--- src/rtl/icache_lookup_stage.sv ---
// Stage-1 instruction-cache lookup: tag/status arrays with masked writes,
// same-cycle write-to-read bypass, one-cycle read latency and a status-array flush sweep.
module icache_lookup_stage #(
    parameter int METADATA_WIDTH = 16,
    parameter int SET_BITS       = 4,
    parameter int NUM_WAYS       = 4,
    parameter int TAG_WIDTH      = 8,
    parameter int STATUS_WIDTH   = 2
) (
    input  logic                               clk,
    input  logic                               arst_n,
    input  logic                               i_halt,
    input  logic [METADATA_WIDTH-1:0]          i_metadata,
    input  logic                               i_metadata_valid,
    input  logic [SET_BITS-1:0]                i_r_set_addr,
    input  logic                               i_r_valid,
    input  logic [SET_BITS-1:0]                i_w_ta_set_addr,
    input  logic [TAG_WIDTH*NUM_WAYS-1:0]      i_w_ta_data,
    input  logic [NUM_WAYS-1:0]                i_w_ta_mask,
    input  logic                               i_w_ta_valid,
    input  logic [SET_BITS-1:0]                i_w_sa_set_addr,
    input  logic [STATUS_WIDTH*NUM_WAYS-1:0]   i_w_sa_data,
    input  logic [NUM_WAYS-1:0]                i_w_sa_mask,
    input  logic                               i_w_sa_valid,
    input  logic                               i_flush,
    output logic [TAG_WIDTH*NUM_WAYS-1:0]      o_ta_data,
    output logic                               o_ta_data_valid,
    output logic [STATUS_WIDTH*NUM_WAYS-1:0]   o_sa_data,
    output logic                               o_sa_data_valid,
    output logic [METADATA_WIDTH-1:0]          o_metadata,
    output logic                               o_metadata_valid,
    output logic                               o_flush_busy,
    output logic                               o_ready
);

    localparam int NUM_SETS = 2 ** SET_BITS;
    localparam int TA_W     = TAG_WIDTH * NUM_WAYS;
    localparam int SA_W     = STATUS_WIDTH * NUM_WAYS;
    localparam logic [SET_BITS-1:0] LAST_SET = SET_BITS'(NUM_SETS - 1);

    typedef enum logic {
        ST_IDLE  = 1'b0,
        ST_FLUSH = 1'b1
    } state_t;

    state_t              r_state;
    state_t              w_state_next;
    logic [SET_BITS-1:0] r_cnt;
    logic [SET_BITS-1:0] w_cnt_next;

    logic [TA_W-1:0] r_ta_mem [NUM_SETS];
    logic [SA_W-1:0] r_sa_mem [NUM_SETS];

    logic [TA_W-1:0]           r_ta_data;
    logic                      r_ta_data_valid;
    logic [SA_W-1:0]           r_sa_data;
    logic                      r_sa_data_valid;
    logic [METADATA_WIDTH-1:0] r_metadata;
    logic                      r_metadata_valid;

    logic            w_ready;
    logic            w_rd_acc;
    logic            w_ta_wr;
    logic            w_sa_wr;
    logic            w_flush_clr;
    logic [TA_W-1:0] w_ta_row;
    logic [SA_W-1:0] w_sa_row;

    // Every request input is qualified by this one signal; nothing is accepted while halted or flushing.
    assign w_ready     = ~i_halt & (r_state == ST_IDLE);
    assign w_rd_acc    = i_r_valid & w_ready;
    assign w_ta_wr     = i_w_ta_valid & w_ready;
    assign w_sa_wr     = i_w_sa_valid & w_ready;
    assign w_flush_clr = (r_state == ST_FLUSH) & ~i_halt;

    always_ff @(posedge clk) begin
        if (!arst_n) begin
            r_state <= ST_FLUSH;
            r_cnt   <= '0;
        end else begin
            r_state <= w_state_next;
            r_cnt   <= w_cnt_next;
        end
    end

    always_comb begin
        w_state_next = r_state;
        w_cnt_next   = r_cnt;
        case (r_state)
            ST_IDLE: begin
                if (i_flush && w_ready) begin
                    w_state_next = ST_FLUSH;
                    w_cnt_next   = '0;
                end
            end
            ST_FLUSH: begin
                if (!i_halt) begin
                    if (r_cnt == LAST_SET) begin
                        w_state_next = ST_IDLE;
                        w_cnt_next   = '0;
                    end else begin
                        w_cnt_next = r_cnt + 1'b1;
                    end
                end
            end
            default: begin
                w_state_next = ST_FLUSH;
                w_cnt_next   = '0;
            end
        endcase
    end

    // Tag array is never cleared; only fills from the miss path change it.
    always_ff @(posedge clk) begin
        if (arst_n && w_ta_wr) begin
            for (int w = 0; w < NUM_WAYS; w++) begin
                if (i_w_ta_mask[w]) begin
                    r_ta_mem[i_w_ta_set_addr][w*TAG_WIDTH +: TAG_WIDTH] <=
                        i_w_ta_data[w*TAG_WIDTH +: TAG_WIDTH];
                end
            end
        end
    end

    // Flush clears and host writes are exclusive: writes need IDLE, clears need FLUSH.
    always_ff @(posedge clk) begin
        if (arst_n) begin
            if (w_flush_clr) begin
                r_sa_mem[r_cnt] <= '0;
            end else if (w_sa_wr) begin
                for (int w = 0; w < NUM_WAYS; w++) begin
                    if (i_w_sa_mask[w]) begin
                        r_sa_mem[i_w_sa_set_addr][w*STATUS_WIDTH +: STATUS_WIDTH] <=
                            i_w_sa_data[w*STATUS_WIDTH +: STATUS_WIDTH];
                    end
                end
            end
        end
    end

    always_comb begin
        w_ta_row = r_ta_mem[i_r_set_addr];
        w_sa_row = r_sa_mem[i_r_set_addr];
        for (int w = 0; w < NUM_WAYS; w++) begin
            if (w_ta_wr && (i_w_ta_set_addr == i_r_set_addr) && i_w_ta_mask[w]) begin
                w_ta_row[w*TAG_WIDTH +: TAG_WIDTH] = i_w_ta_data[w*TAG_WIDTH +: TAG_WIDTH];
            end
            if (w_sa_wr && (i_w_sa_set_addr == i_r_set_addr) && i_w_sa_mask[w]) begin
                w_sa_row[w*STATUS_WIDTH +: STATUS_WIDTH] =
                    i_w_sa_data[w*STATUS_WIDTH +: STATUS_WIDTH];
            end
        end
    end

    always_ff @(posedge clk) begin
        if (!arst_n) begin
            r_ta_data        <= '0;
            r_ta_data_valid  <= 1'b0;
            r_sa_data        <= '0;
            r_sa_data_valid  <= 1'b0;
            r_metadata       <= '0;
            r_metadata_valid <= 1'b0;
        end else if (!i_halt) begin
            r_ta_data_valid  <= w_rd_acc;
            r_sa_data_valid  <= w_rd_acc;
            r_metadata       <= i_metadata;
            r_metadata_valid <= i_metadata_valid & w_ready;
            if (w_rd_acc) begin
                r_ta_data <= w_ta_row;
                r_sa_data <= w_sa_row;
            end
        end
    end

    assign o_ta_data        = r_ta_data;
    assign o_ta_data_valid  = r_ta_data_valid;
    assign o_sa_data        = r_sa_data;
    assign o_sa_data_valid  = r_sa_data_valid;
    assign o_metadata       = r_metadata;
    assign o_metadata_valid = r_metadata_valid;
    assign o_flush_busy     = (r_state == ST_FLUSH);
    assign o_ready          = w_ready;

endmodule

--- config.mk ---
export PLATFORM = ihp-sg13g2
export DESIGN_NAME = icache_lookup_stage
export DESIGN_NICKNAME = d
export VERILOG_FILES = /design/src/rtl/icache_lookup_stage.sv
export SDC_FILE = /design/constraint.sdc
export NUM_CORES = 1
export LEC_CHECK = 0
export ABC_AREA = 0
export ABC_CLOCK_PERIOD_IN_PS = 1650
export BUFFER_PORTS_ARGS = -buffer_cell sg13g2_buf_4
export CAP_MARGIN = 20
export CORE_MARGIN = 20
export CORE_UTILIZATION = 25
export DETAILED_ROUTE_END_ITERATION = 8
export PLACE_DENSITY = 0.41
export REMOVE_ABC_BUFFERS = 1
export SETUP_SLACK_MARGIN = 0.2
export SYNTH_ARGS = -nofsm -noshare
export SYNTH_HDL_FRONTEND = slang
export SYNTH_SLANG_ARGS = --single-unit
--- constraint.sdc ---
create_clock -name clk -period 1.65 [get_ports clk]
set_clock_uncertainty 0.1 [all_clocks]
set_input_delay 0.0825 -clock clk [delete_from_list [all_inputs] [get_ports clk]]
set_output_delay 0.0825 -clock clk [all_outputs]
set_load 0.02 [all_outputs]
; After elaboration in Yosys (flattened, before gate mapping)
; Memories as Yosys holds them, arrays and structs flattened. A register that Yosys moved wholly into a read port is not among the register bits.
; Cells that the tools add are included.
[op_classes]
add_sub_neg = 1
mux = 46
reduce_logical = 7
eq_ne = 3
bitwise = 8
[ops]
columns = op, n
row1 = 2-to-1 mux 1 bit, 38
row2 = 2-to-1 mux 4 bit, 5
row3 = 2-to-1 mux 8 bit, 1
row4 = one-hot mux 4 bit (2 select lines), 1
row5 = OR reduction 8 bit, 1
row6 = AND 1 bit, 6
row7 = "adder 4 x 1 -> 4 bit, second input constant", 1
row8 = "== test 4 bit, second input constant", 1
row9 = AND reduction 2 bit, 2
row10 = logical AND 1 bit, 2
row11 = logical NOT 1 bit, 2
row12 = "inequality test 2 x 1 -> 1 bit, second input constant", 1
row13 = "inequality test 2 bit, second input constant", 1
row14 = inverter 1 bit, 2
row15 = one-hot mux 1 bit (2 select lines), 1
[totals]
in_bits = 84
mem_count = 2
ff_bits = 23
ram_bits = 640
[mem_list]
columns = name, words, width, read_ports, rd_ports_with_merged_regs, write_ports, line
row1 = r_ta_mem, 16, 32, 1, 1, 1, 51  ; logic [TA_W-1:0] r_ta_mem [NUM_SETS];
row2 = r_sa_mem, 16, 8, 1, 1, 1, 52  ; logic [SA_W-1:0] r_sa_mem [NUM_SETS];

; Logic depth before layout (Yosys ltp)
; Gate-level depths: netlist of run 1.
[depth]
ltp_word = 9
ltp_mapped = 9
ltp_nobuf = 5

; Worst setup path before layout of run 1
; OpenSTA, ideal clock, no wires.
[synth_timing]
path_kind = register to register
start = register r_state, in the netlist o_flush_busy
end = memory r_sa_mem[3][7] in the netlist's numbering
path_stages_with_launch = 9
n_path_buf = 3
setup_slack_ns = 0.376
period_less_slack_ns = 1.274
t_arrival_ns = 1.052
path_cell_list = dfrbpq_1 buf_8 nor2b_2 nand3_1 buf_8 buf_16 mux2_2 nand2_2 mux2_1
[synth_via]
elab_chain_len = 9
word_cells_on_any_way = 27
[synth_rtl]
columns = item, line
row1 = start: declaration, 46  ; state_t r_state;
row2 = start signal: assignment, 81  ; r_state <= w_state_next;
row3 = inverter 1 bit, -
row4 = AND 1 bit, 70  ; assign w_ready = ~i_halt & (r_state == ST_IDLE);
row5 = AND 1 bit, 73  ; assign w_sa_wr = i_w_sa_valid & w_ready;
row6 = 2-to-1 mux 1 bit, 130  ; end else if (w_sa_wr) begin
row7 = 2-to-1 mux 1 bit, 128  ; if (w_flush_clr) begin
row8 = 2-to-1 mux 1 bit, 127  ; if (arst_n) begin
row9 = 2-to-1 mux 1 bit (implied by the code), 133  ; r_sa_mem[i_w_sa_set_addr][w*STATUS_WIDTH +: STATUS_WIDTH] <=
row10 = OR reduction 8 bit (no source line), -
row11 = 2-to-1 mux 8 bit (no source line) or 2-to-1 mux 4 bit (tied branches), -
row12 = end: declaration, 52
; Several ways; a longest one is shown, not always the timed one.

; Worst setup path in the final report of run 1
[layout_timing]
start = input i_w_sa_mask[2]
end = memory r_sa_mem[8][2] in the netlist's numbering
[layout_via]
elab_chain_len = 7
word_cells_on_any_way = 9
[layout_rtl]
columns = item, line
row1 = start: declaration, 23  ; input logic [NUM_WAYS-1:0] i_w_sa_mask,
row2 = 2-to-1 mux 1 bit (*), 132  ; if (i_w_sa_mask[w]) begin
row3 = 2-to-1 mux 1 bit (*), 130
row4 = 2-to-1 mux 1 bit (*), 128
row5 = 2-to-1 mux 1 bit (*), 127
row6 = 2-to-1 mux 1 bit (implied by the code) (*), 133
row7 = OR reduction 8 bit (no source line) (*), -
row8 = 2-to-1 mux 8 bit (no source line) or 2-to-1 mux 4 bit (tied branches), -
; Every way passes the cells marked *; elsewhere a longest branch is shown, timed or not.

==> qor.txt, run 1 <==
FMAX = 667.8 MHz
Final HPWL DP = 98.76 mm
Initial antenna violation count = 2
Status = complete, but fails checks
Wire length on Metal3 = 66.57 mm
Simple-Gate Fraction of Synth Area = 5.916%
I/O Buffers = 144
CP Capture Type = flop
Unrepaired setup endpoints after global routing = yes
Combinational share of power = 4.3%
Hold WC Path Type = input port to flop
Yosys warnings = 1
Fin area = 76970 um^2
Drt initial violations = 602
Clock Pin Slew Worst Setup and Hold Paths = 0.03 ns
Skew-Pair Late Insertion Delay = 0.37 ns
CTS buffer count = 105
Vias in the first global route = 23.19k
N_taps = 0
Via count = 20.29k
Data arrival, critical path = 1.63 ns
Max-cap violations = 0
Most frequent cells in the layout = 703 x tiehi, 699 x dfrbpq_1, 678 x mux2_1
Total Wirelength = 133.4 mm
Failing checks = fanout limit
Largest family of logic cells by synthesized area = multiplexers
Die Wd = 536.8 um
ANT nets after route = 0
Critical-path top delay cell = dlygate4sd3_1
TritonRoute pass-1 iters = 5
Mux cell area share after synthesis = 30.17%
Overflow after GRT = 0
CP Max Fanout = 5
GRT Util Overall = 5.977%
R2r setup slk = 0.23 ns
CTS max path bufs = 3
P&R area growth vs syn = 24.72%
Post-synthesis xor/xnor area fraction = 0.2823%
RR Startpoint = o_flush_busy$_SDFF_PN1_
Area fraction in compound gates after synthesis = 2.505%
Clock share of power = 38.1%
Initial core utilization = 25.30%
Final setup fails = 0
Sink Count = 703
Netlist cell types = 37
Metal4 Wirelength = 577 um
Final hold violation count = 0
Relative slew slack = 87.55%
Worst-Margin Slew = 0.3122 ns
Hold path startpoint = i_halt
Commonest non-fill, non-tap cell in the layout = tiehi
Final worst-path cycle share = 90.76%
Per-cell routed wire length = 37.95 um
Die Footprint = 288200 um^2
Mapped cell area = 61710 um^2
CTS HTree Levels = 4
Fillers = 15.36k
Remaining DRCs = 0
Internal power = 33.98 mW
First-pass GRT wire length = 192.6 mm
PD cells = 523.1 nW/um^2
Placed cell areas = 70030 um^2
Flops & latches, synth = 703
Max-fanout violation count = 1
Tmin final = 1.497 ns
Ordered cell list for the critical path = dlygate4sd3_1 -> buf_4 -> or4_1 -> nand3_1 -> buf_8 -> buf_16 -> mux2_2 -> buf_4 -> nor2b_2 -> mux2_1
Reg2Reg Depth = 8
Seq/Total Area, Yosys = 55.81%
Crit path largest cell delay = 0.36 ns
Diodes inserted = 0
End of the worst register-to-register path = r_sa_mem[8][2]$_DFFE_PP_
Psw = 6.265 mW
Num ports = 145
Pleak = 10970 nW
Switching fraction of total power = 15.56%
Core Box Area = 243900 um^2
Mapped Avg Cell Area = 25.88 um^2
Largest net degree at the start of global routing = 17
CTS tree = built
Pins Over Slew Limit = 0
Global placement routability congestion = 0.4929
Nets@finish = 3592
Peak VDD IR = 12.43 mV
Worst Path Required = 1.79 ns
Metal2 wire length = 66.22 mm
Pwr Total = 40.26 mW
Type of the worst setup path = input port to flop
Die outline height = 536.8 um
Startpoint Class = input port
Reg power frac = 57.6%
Endpoint, Worst Hold = o_metadata[14]$_SDFFE_PN0N_
Cell row count = 130
Share of cells above drive strength 1 = 17.38%
Hold depth = 5
Clk root buf = buf_16
Critical Path Most Common Cell = buf_4
Mapped Cells = 2385
Vias/cell = 5.771
per-layer routing:
metal,global-route usage [%],part of all wire [%],vias to the layer above
Metal1,-,-,10930
Metal2,12.98,50,9272
Metal3,11.01,50,79
Metal4,0.05430,0.43,4
Metal5,0,0.021,-
cell type report:
type	count	area (um^2)	area share, %
Sequential cell	703	34450	44.75
Clock inverter	1	5.443	0.007072
Inverter	6	34.47	0.04479
Tie cell	703	5102	6.629
Timing Repair Buffer	594	8187	10.64
Multi-Input combinational cell	1395	24070	31.27
Clock buffer	113	5126	6.659
state kept, by name, summed over array words and instances (netlist names):
| name | cells |
|---|---|
| o_flush_busy | 1 |
| o_sa_data | 8 |
| r_sa_mem | 128 |
| o_metadata_valid | 1 |
| o_metadata | 16 |
| r_cnt | 4 |
| o_ta_data | 32 |
| r_ta_mem | 512 |
| o_sa_data_valid | 1 |
synth_stat cells (all sizes together):
cell type    n  area, um^2
nor2b       60       613.3
mux4       157        5982
a221oi      33       479.0
nand2      108       932.6
nor4         9       130.6
or4          1       14.52
nand4       19       206.8
a22oi       42       455.6
inv          6       34.47
a21oi       24       217.7
o21ai       42       381.0
nand2b      23       208.7
nand3       31       281.2
buf        280        3241
or2          2       18.14
tiehi        1       7.258
and2        10       90.72
and4         1       14.52
nor3        18       170.6
nor2       101       892.7
a21o         1       12.70
or3          6       76.20
xor2         8       116.1
dfrbpq     703       34440
xnor2        4       58.06
mux2       695       12640
how the worst max path moves through the flow:
stage / startpoint / endpoint / cells after the start
after floorplan: o_flush_busy$_SDFF_PN1_ / r_ta_mem[14][16]$_DFFE_PP_ / 4
after global placement: i_w_sa_mask[2] / r_sa_mem[15][5]$_DFFE_PP_ / 8
after detailed placement: o_flush_busy$_SDFF_PN1_ / r_sa_mem[13][3]$_DFFE_PP_ / 7
after CTS: r_cnt[3]$_SDFFE_PN0P_ / r_sa_mem[8][7]$_DFFE_PP_ / 5
after global routing: o_flush_busy$_SDFF_PN1_ / r_ta_mem[1][19]$_DFFE_PP_ / 8
final: i_w_sa_mask[2] / r_sa_mem[8][2]$_DFFE_PP_ / 10
power groups by stage:
stage                     logic [mW]  registers (mW)  clock network, mW
final                           1.72            23.2               15.3
after global routing            1.88            23.2               16.3
after CTS                       1.72            23.2               15.6
after detailed placement        1.61            23.4                  0
after global placement          1.62            23.4                  0
after floorplan                0.738            23.4                  0
critical path: cells and delay by family:
family | cells | cell delay (ns)
AND/OR/NAND/NOR | 3 | 0.39
multiplexers | 2 | 0.43
buffers and inverters | 5 | 0.72
cell families (layout without fill, tap and decap cells):
family / Yosys count / in the layout
buffers and inverters: 286 / 714
xor gates and xnor gates: 12 / 12
AOI/OAI and AO/OA: 142 / 142
and+or+nand+nor: 389 / 389
muxes: 852 / 852
DFF: 703 / 703
other: 1 / 703
through the flow:
stage                     hold WS (ns)  setup TNS [ns]  utilization (%)  std cells  setup WS [ns]
after floorplan                0.04786         -103.52                -       2807        -0.2814
after global placement          0.1593               0            28.71       3297         0.1229
after detailed placement        0.1630               0            28.71       3297         0.1322
after CTS                     0.003831               0            31.30       3482         0.2029
after global routing           0.04274               0            31.56       3515         0.1452
final                           0.1378               0            31.56       3515         0.1525
timing repair:
item,4_1_cts,5_1_grt
setup endpoints to repair,259,324
gates resized for setup,21,56
setup buffers,4,32
endpoints found under the hold margin,601,1
hold buffers,67,1
pin swaps,2,25
No activity file was read; power rests on OpenSTA's default activity.
==> run 2, diff against run 1 <==
CTS_CLUSTER_DIAMETER = 100   (was unset)
REMOVE_ABC_BUFFERS = unset   (was 1)
==> run 2 against run 1 <==
  * The run still ends with fanout limit unresolved
  * Via count decreased by 0.52%
  * Sequential share of layout area decreased by 0.17 points
  * Critical path type unchanged
  * Clock-buffer cell count increased by 7
  * Critical path depth increased by 1
==> qor.txt, run 2 (synthesized netlist as in run 1, its figures left out) <==
Status = complete, but fails checks
Failing checks = fanout limit
Data arrival, critical path = 1.65 ns
Finished Core Util = 31.67%
Global placement routability congestion = 0.4947
ANT nets after route = 0
CP Max Fanout = 8
Startpoint Class = input port
Metal2 wire length = 65.39 mm
Metal4 Wirelength = 574 um
Total Wirelength = 134.1 mm
Initial core utilization = 25.30%
Pleak = 10940 nW
Clock Pin Slew Worst Setup and Hold Paths = 0.03 ns
Sink Count = 703
Setup crit start = arst_n
Max-cap violations = 0
PD cells = 530.3 nW/um^2
Internal power = 34.56 mW
Hold WC Path Type = input port to flop
Die Wd = 536.8 um
First-pass GRT wire length = 191.8 mm
N_taps = 0
Fillers = 15.42k
CTS max path bufs = 3
Via count = 20.18k
CTS HTree Levels = 4
P&R area growth vs syn = 25.18%
Reg power frac = 56.6%
Skew-Pair Late Insertion Delay = 0.36 ns
Largest Register = r_ta_mem
Peak VDD IR = 11.98 mV
Share of cells above drive strength 1 = 17.09%
Die outline height = 536.8 um
Type of the worst setup path = input port to flop
Worst Path Required = 1.79 ns
Placed cell areas = 69810 um^2
Tmin final = 1.512 ns
Clk root buf = buf_16
Final worst-path cycle share = 91.65%
Psw = 6.394 mW
Switching fraction of total power = 15.61%
Per-cell routed wire length = 38.14 um
Final setup fails = 0
Largest net degree at the start of global routing = 17
Diodes inserted = 0
Pins Over Slew Limit = 0
Area of the multi-input gates = 24100 um^2
Hold depth = 4
Core Box Area = 243900 um^2
Worst-Margin Slew = 0.3818 ns
Ordered cell list for the critical path = dlygate4sd3_1 -> buf_8 -> nor2b_2 -> buf_8 -> nand3_1 -> buf_4 -> buf_8 -> mux2_2 -> buf_8 -> nor2b_2 -> mux2_1
Unrepaired setup endpoints after global routing = yes
Commonest non-fill, non-tap cell in the layout = tiehi
Initial antenna violation count = 0
Num ports = 145
Crit path to = r_sa_mem[1][2]$_DFFE_PP_
CP Capture Type = flop
Final hold violation count = 0
Max-fanout violation count = 1
CTS tree = built
Critical Path Most Common Cell = buf_8
Relative slew slack = 84.77%
GRT Util Overall = 5.982%
CTS buffer count = 110
Fin area = 77250 um^2
Wire length on Metal3 = 68.12 mm
Max reg flops = 512
Overflow after GRT = 0
RR Startpoint = o_flush_busy$_SDFF_PN1_
Critical-path top delay cell = dlygate4sd3_1
Cell row count = 130
Vias/cell = 5.739
Crit path largest cell delay = 0.38 ns
FMAX = 661.3 MHz
Drt initial violations = 638
Remaining DRCs = 0
Register area = 34440 um^2
Vias in the first global route = 22.95k
R2r setup slk = 0.22 ns
I/O Buffers = 144
TritonRoute pass-1 iters = 5
Most frequent cells in the layout = 703 x tiehi, 702 x dfrbpq_1, 680 x mux2_1
Clock share of power = 39.2%
Combinational share of power = 4.2%
Die Footprint = 288200 um^2
Reg2Reg Depth = 9
End of the worst register-to-register path = r_sa_mem[1][2]$_DFFE_PP_
Final HPWL DP = 98.15 mm
Nets@finish = 3589
run 2: worst max-delay path: cells and delay by family:
family	cells	cell delay, ns
buffers and inverters	6	0.88
muxes	2	0.39
and+or+nand+nor	3	0.28
run 2: how the worst min path moves through the flow:
stage | startpoint | end | slack (ns)
after floorplan | i_metadata[0] | o_metadata[0]$_SDFFE_PN0N_ | 0.1
after global placement | i_metadata[0] | o_metadata[0]$_SDFFE_PN0N_ | 0.17
after detailed placement | i_metadata[1] | o_metadata[1]$_SDFFE_PN0N_ | 0.16
after CTS | i_r_set_addr[1] | o_ta_data[13]$_SDFFE_PN0P_ | 0.0009
after global routing | i_w_sa_valid | o_sa_data[0]$_SDFFE_PN0P_ | 0.02
final | i_r_set_addr[1] | o_ta_data[13]$_SDFFE_PN0P_ | 0.09
run 2: timing repair:
| action | 4_1_cts | 5_1_grt |
|---|---|---|
| setup buffers | 10 | 15 |
| gates resized for setup | 15 | 57 |
| endpoints found under the setup margin | 178 | 392 |
| hold endpoints to repair | 571 | 0 |
| pin swaps | 2 | 21 |
| cloned | 0 | 0 |
| hold buffers | 80 | 0 |
run 2: area by class of cell:
type / instances / share of cell area [%]
multi-input cells: 1395 / 31.20
inverters: 6 / 0.04463
tie cells: 703 / 6.605
clock buffers: 120 / 7.018
flip-flops and latches: 703 / 44.58
repair buffers: 586 / 10.53
clock inverters: 3 / 0.02349
run 2: through the flow:
stage          std cells   TNS [ns]  setup slack [ns]  hold slack, ns  power [mW]
2_1_floorplan       3087          0            0.3763         0.09697       24.48
3_3_place_gp        3288   -0.01570          -0.01570          0.1652       24.98
3_5_place_dp        3288  -0.001660         -0.001660          0.1626       24.97
4_1_cts             3501          0            0.1865       0.0009323       41.23
5_1_grt             3516          0            0.1508         0.02153       42.06
6_report            3516          0            0.1378         0.09229       40.96
run 2: power groups by stage:
stage	clock, mW	sequential [mW]	combinational, mW
after global routing	17.0	23.2	1.88
after detailed placement	0	23.4	1.59
after CTS	16.3	23.2	1.73
after global placement	0	23.4	1.59
after floorplan	0	23.4	1.10
final	16.0	23.2	1.72
run 2: layer usage:
metal   share of wire, %  GRT usage [%]  vias up
Metal4              0.43        0.02286        0
Metal1                 -              -    10920
Metal2                49          12.86     9189
Metal5                 0              0        -
Metal3                51          11.15       73
==> run 3, diff against run 2 <==
BUFFER_PORTS_ARGS = unset   (was -buffer_cell sg13g2_buf_4)
DONT_BUFFER_PORTS = 1   (was unset)
PLACE_DENSITY = 0.4   (was 0.41)
==> run 3 against run 2 <==
  * The flow finishes with violations (hold timing, fanout limit)
  * Via count up 1.8%
  * Setup slack better by 0.010 ns
  * Register-to-register slack worse by 0.06 ns
  * Global-route usage up 0.27 points
  * First-iteration DRC count up 52%
  * Total power down 1.9%
  * Critical path type unchanged
==> qor.txt, run 3 (synthesized netlist as in run 1, its figures left out) <==
Core Box Area = 243900 um^2
Ordered cell list for the critical path = dlygate4sd3_1 -> nor2b_1 -> nand3_1 -> nor2_2 -> buf_2 -> mux2_1
Final HPWL DP = 91.87 mm
Largest net degree at the start of global routing = 167
Global placement routability congestion = 0.4857
GRT Util Overall = 6.256%
Die Footprint = 288200 um^2
P&R area growth vs syn = 23.37%
Worst Path Required = 1.80 ns
Sink Count = 703
Placed Cells = 3008
Pins Over Slew Limit = 0
N_taps = 0
PD cells = 527.7 nW/um^2
First-pass GRT wire length = 199.5 mm
Final setup fails = 0
Max reg flops = 512
Nets@finish = 3452
Reg power frac = 57.8%
Startpoint Class = input port
Reg2Reg Depth = 10
Skew-Pair Late Insertion Delay = 0.36 ns
Peak VDD IR = 8.048 mV
Initial core utilization = 25.30%
Vias/cell = 6.080
Type of the worst setup path = input port to flop
Final worst-path cycle share = 91.03%
CTS tree = built
Die Wd = 536.8 um
Data arrival, critical path = 1.65 ns
Remaining DRCs = 0
CP Capture Type = flop
Via count = 20.55k
Final Non-Filler Cells = 3380
Num ports = 145
Vias in the first global route = 22.37k
Combinational share of power = 3.6%
I/O Buffers = 0
Most frequent cells in the layout = 703 x tiehi, 696 x dfrbpq_1, 680 x mux2_1
Largest Register = r_ta_mem
Hold_ws = -0.07983 ns
Crit path largest cell delay = 0.48 ns
TritonRoute pass-1 iters = 4
Internal power = 34.10 mW
Tmin final = 1.502 ns
Clock Pin Slew Worst Setup and Hold Paths = 0.03 ns
Failing checks = hold timing, fanout limit
Hold depth = 3
Initial antenna violation count = 0
ANT nets after route = 0
Commonest non-fill, non-tap cell in the layout = tiehi
Relative slew slack = 80.45%
Die outline height = 536.8 um
Final hold violation count = 9
Clock share of power = 38.6%
Unrepaired setup endpoints after global routing = yes
Psw = 6.064 mW
Critical-path top delay cell = dlygate4sd3_1
Diodes inserted = 0
FMAX = 665.8 MHz
Share of cells above drive strength 1 = 14.08%
Switching fraction of total power = 15.09%
CTS max path bufs = 3
Hold WC Path Type = input port to flop
Overflow after GRT = 0
CP Max Fanout = 6
Max-fanout violation count = 5
Drt initial violations = 970
Max-cap violations = 0
Clk root buf = buf_16
Status = complete, but fails checks
Worst-Margin Slew = 0.4903 ns
CTS buffer count = 108
Total Wirelength = 144.6 mm
CTS HTree Levels = 4
Pleak = 11030 nW
Per-cell routed wire length = 42.79 um
Cell row count = 130
## run 3: layout make-up
| cell class | instances | area, um^2 |
|---|---|---|
| clock buffer | 116 | 5218 |
| clock inverter | 6 | 47.17 |
| fill | 15310 | 167800 |
| inverter | 6 | 34.47 |
| multi-input combinational | 1395 | 24160 |
| sequential | 703 | 34450 |
| tie | 703 | 5102 |
| timing repair buffer | 451 | 7123 |
## run 3: metal layers
layer,track usage (%),vias up,wire (um)
Metal1,-,10660,-
Metal3,10.81,163,68950
Metal4,0.05716,0,1306
Metal2,14.47,9724,74380
Metal5,0,-,0
## run 3: timing repair
item,CTS,global route
hold endpoints to repair,703,65
gates resized for setup,32,82
setup endpoints to repair,614,375
hold buffers,133,13
pin swaps,19,35
setup buffers,19,24
## run 3: worst paths after layout
kind / startpoint / endpoint / slack [ns]
setup / recovery: i_w_ta_set_addr[3] / r_ta_mem[7][0]$_DFFE_PP_ / 0.15
hold / removal: i_r_set_addr[1] / o_ta_data[24]$_SDFFE_PN0P_ / -0.08
setup reg to reg: o_flush_busy$_SDFF_PN1_ / r_sa_mem[5][2]$_DFFE_PP_ / 0.16
hold reg to reg: r_ta_mem[0][12]$_DFFE_PP_ / r_ta_mem[0][12]$_DFFE_PP_ / 0.21
## run 3: worst max-delay path, delay by kind of cell
kind	cells	cell delay (ns)
multiplexers	1	0.17
AND/OR/NAND/NOR	3	0.76
buffers and inverters	2	0.63
## run 3: stage by stage
stage                     setup TNS (ns)  area (um^2)  utilization, %  total power [mW]  setup WS (ns)
after floorplan                        0        66810               -             24.48         0.3763
after global placement            -18.22        66850           27.41             24.49        -0.5887
after detailed placement          -14.61        66850           27.41             24.49        -0.5323
after CTS                              0        74700           30.63             40.41         0.1644
after global routing                   0        76140           31.22             41.32        0.01056
final                                  0        76140           31.22             40.18         0.1480
## run 3: power by group through the flow
stage                     logic [mW]  clock network [mW]  registers (mW)
after floorplan                 1.10                   0            23.4
after global placement          1.09                   0            23.4
after detailed placement        1.08                   0            23.4
after CTS                       1.41                15.8            23.2
after global routing            1.68                16.4            23.2
final                           1.44                15.5            23.2
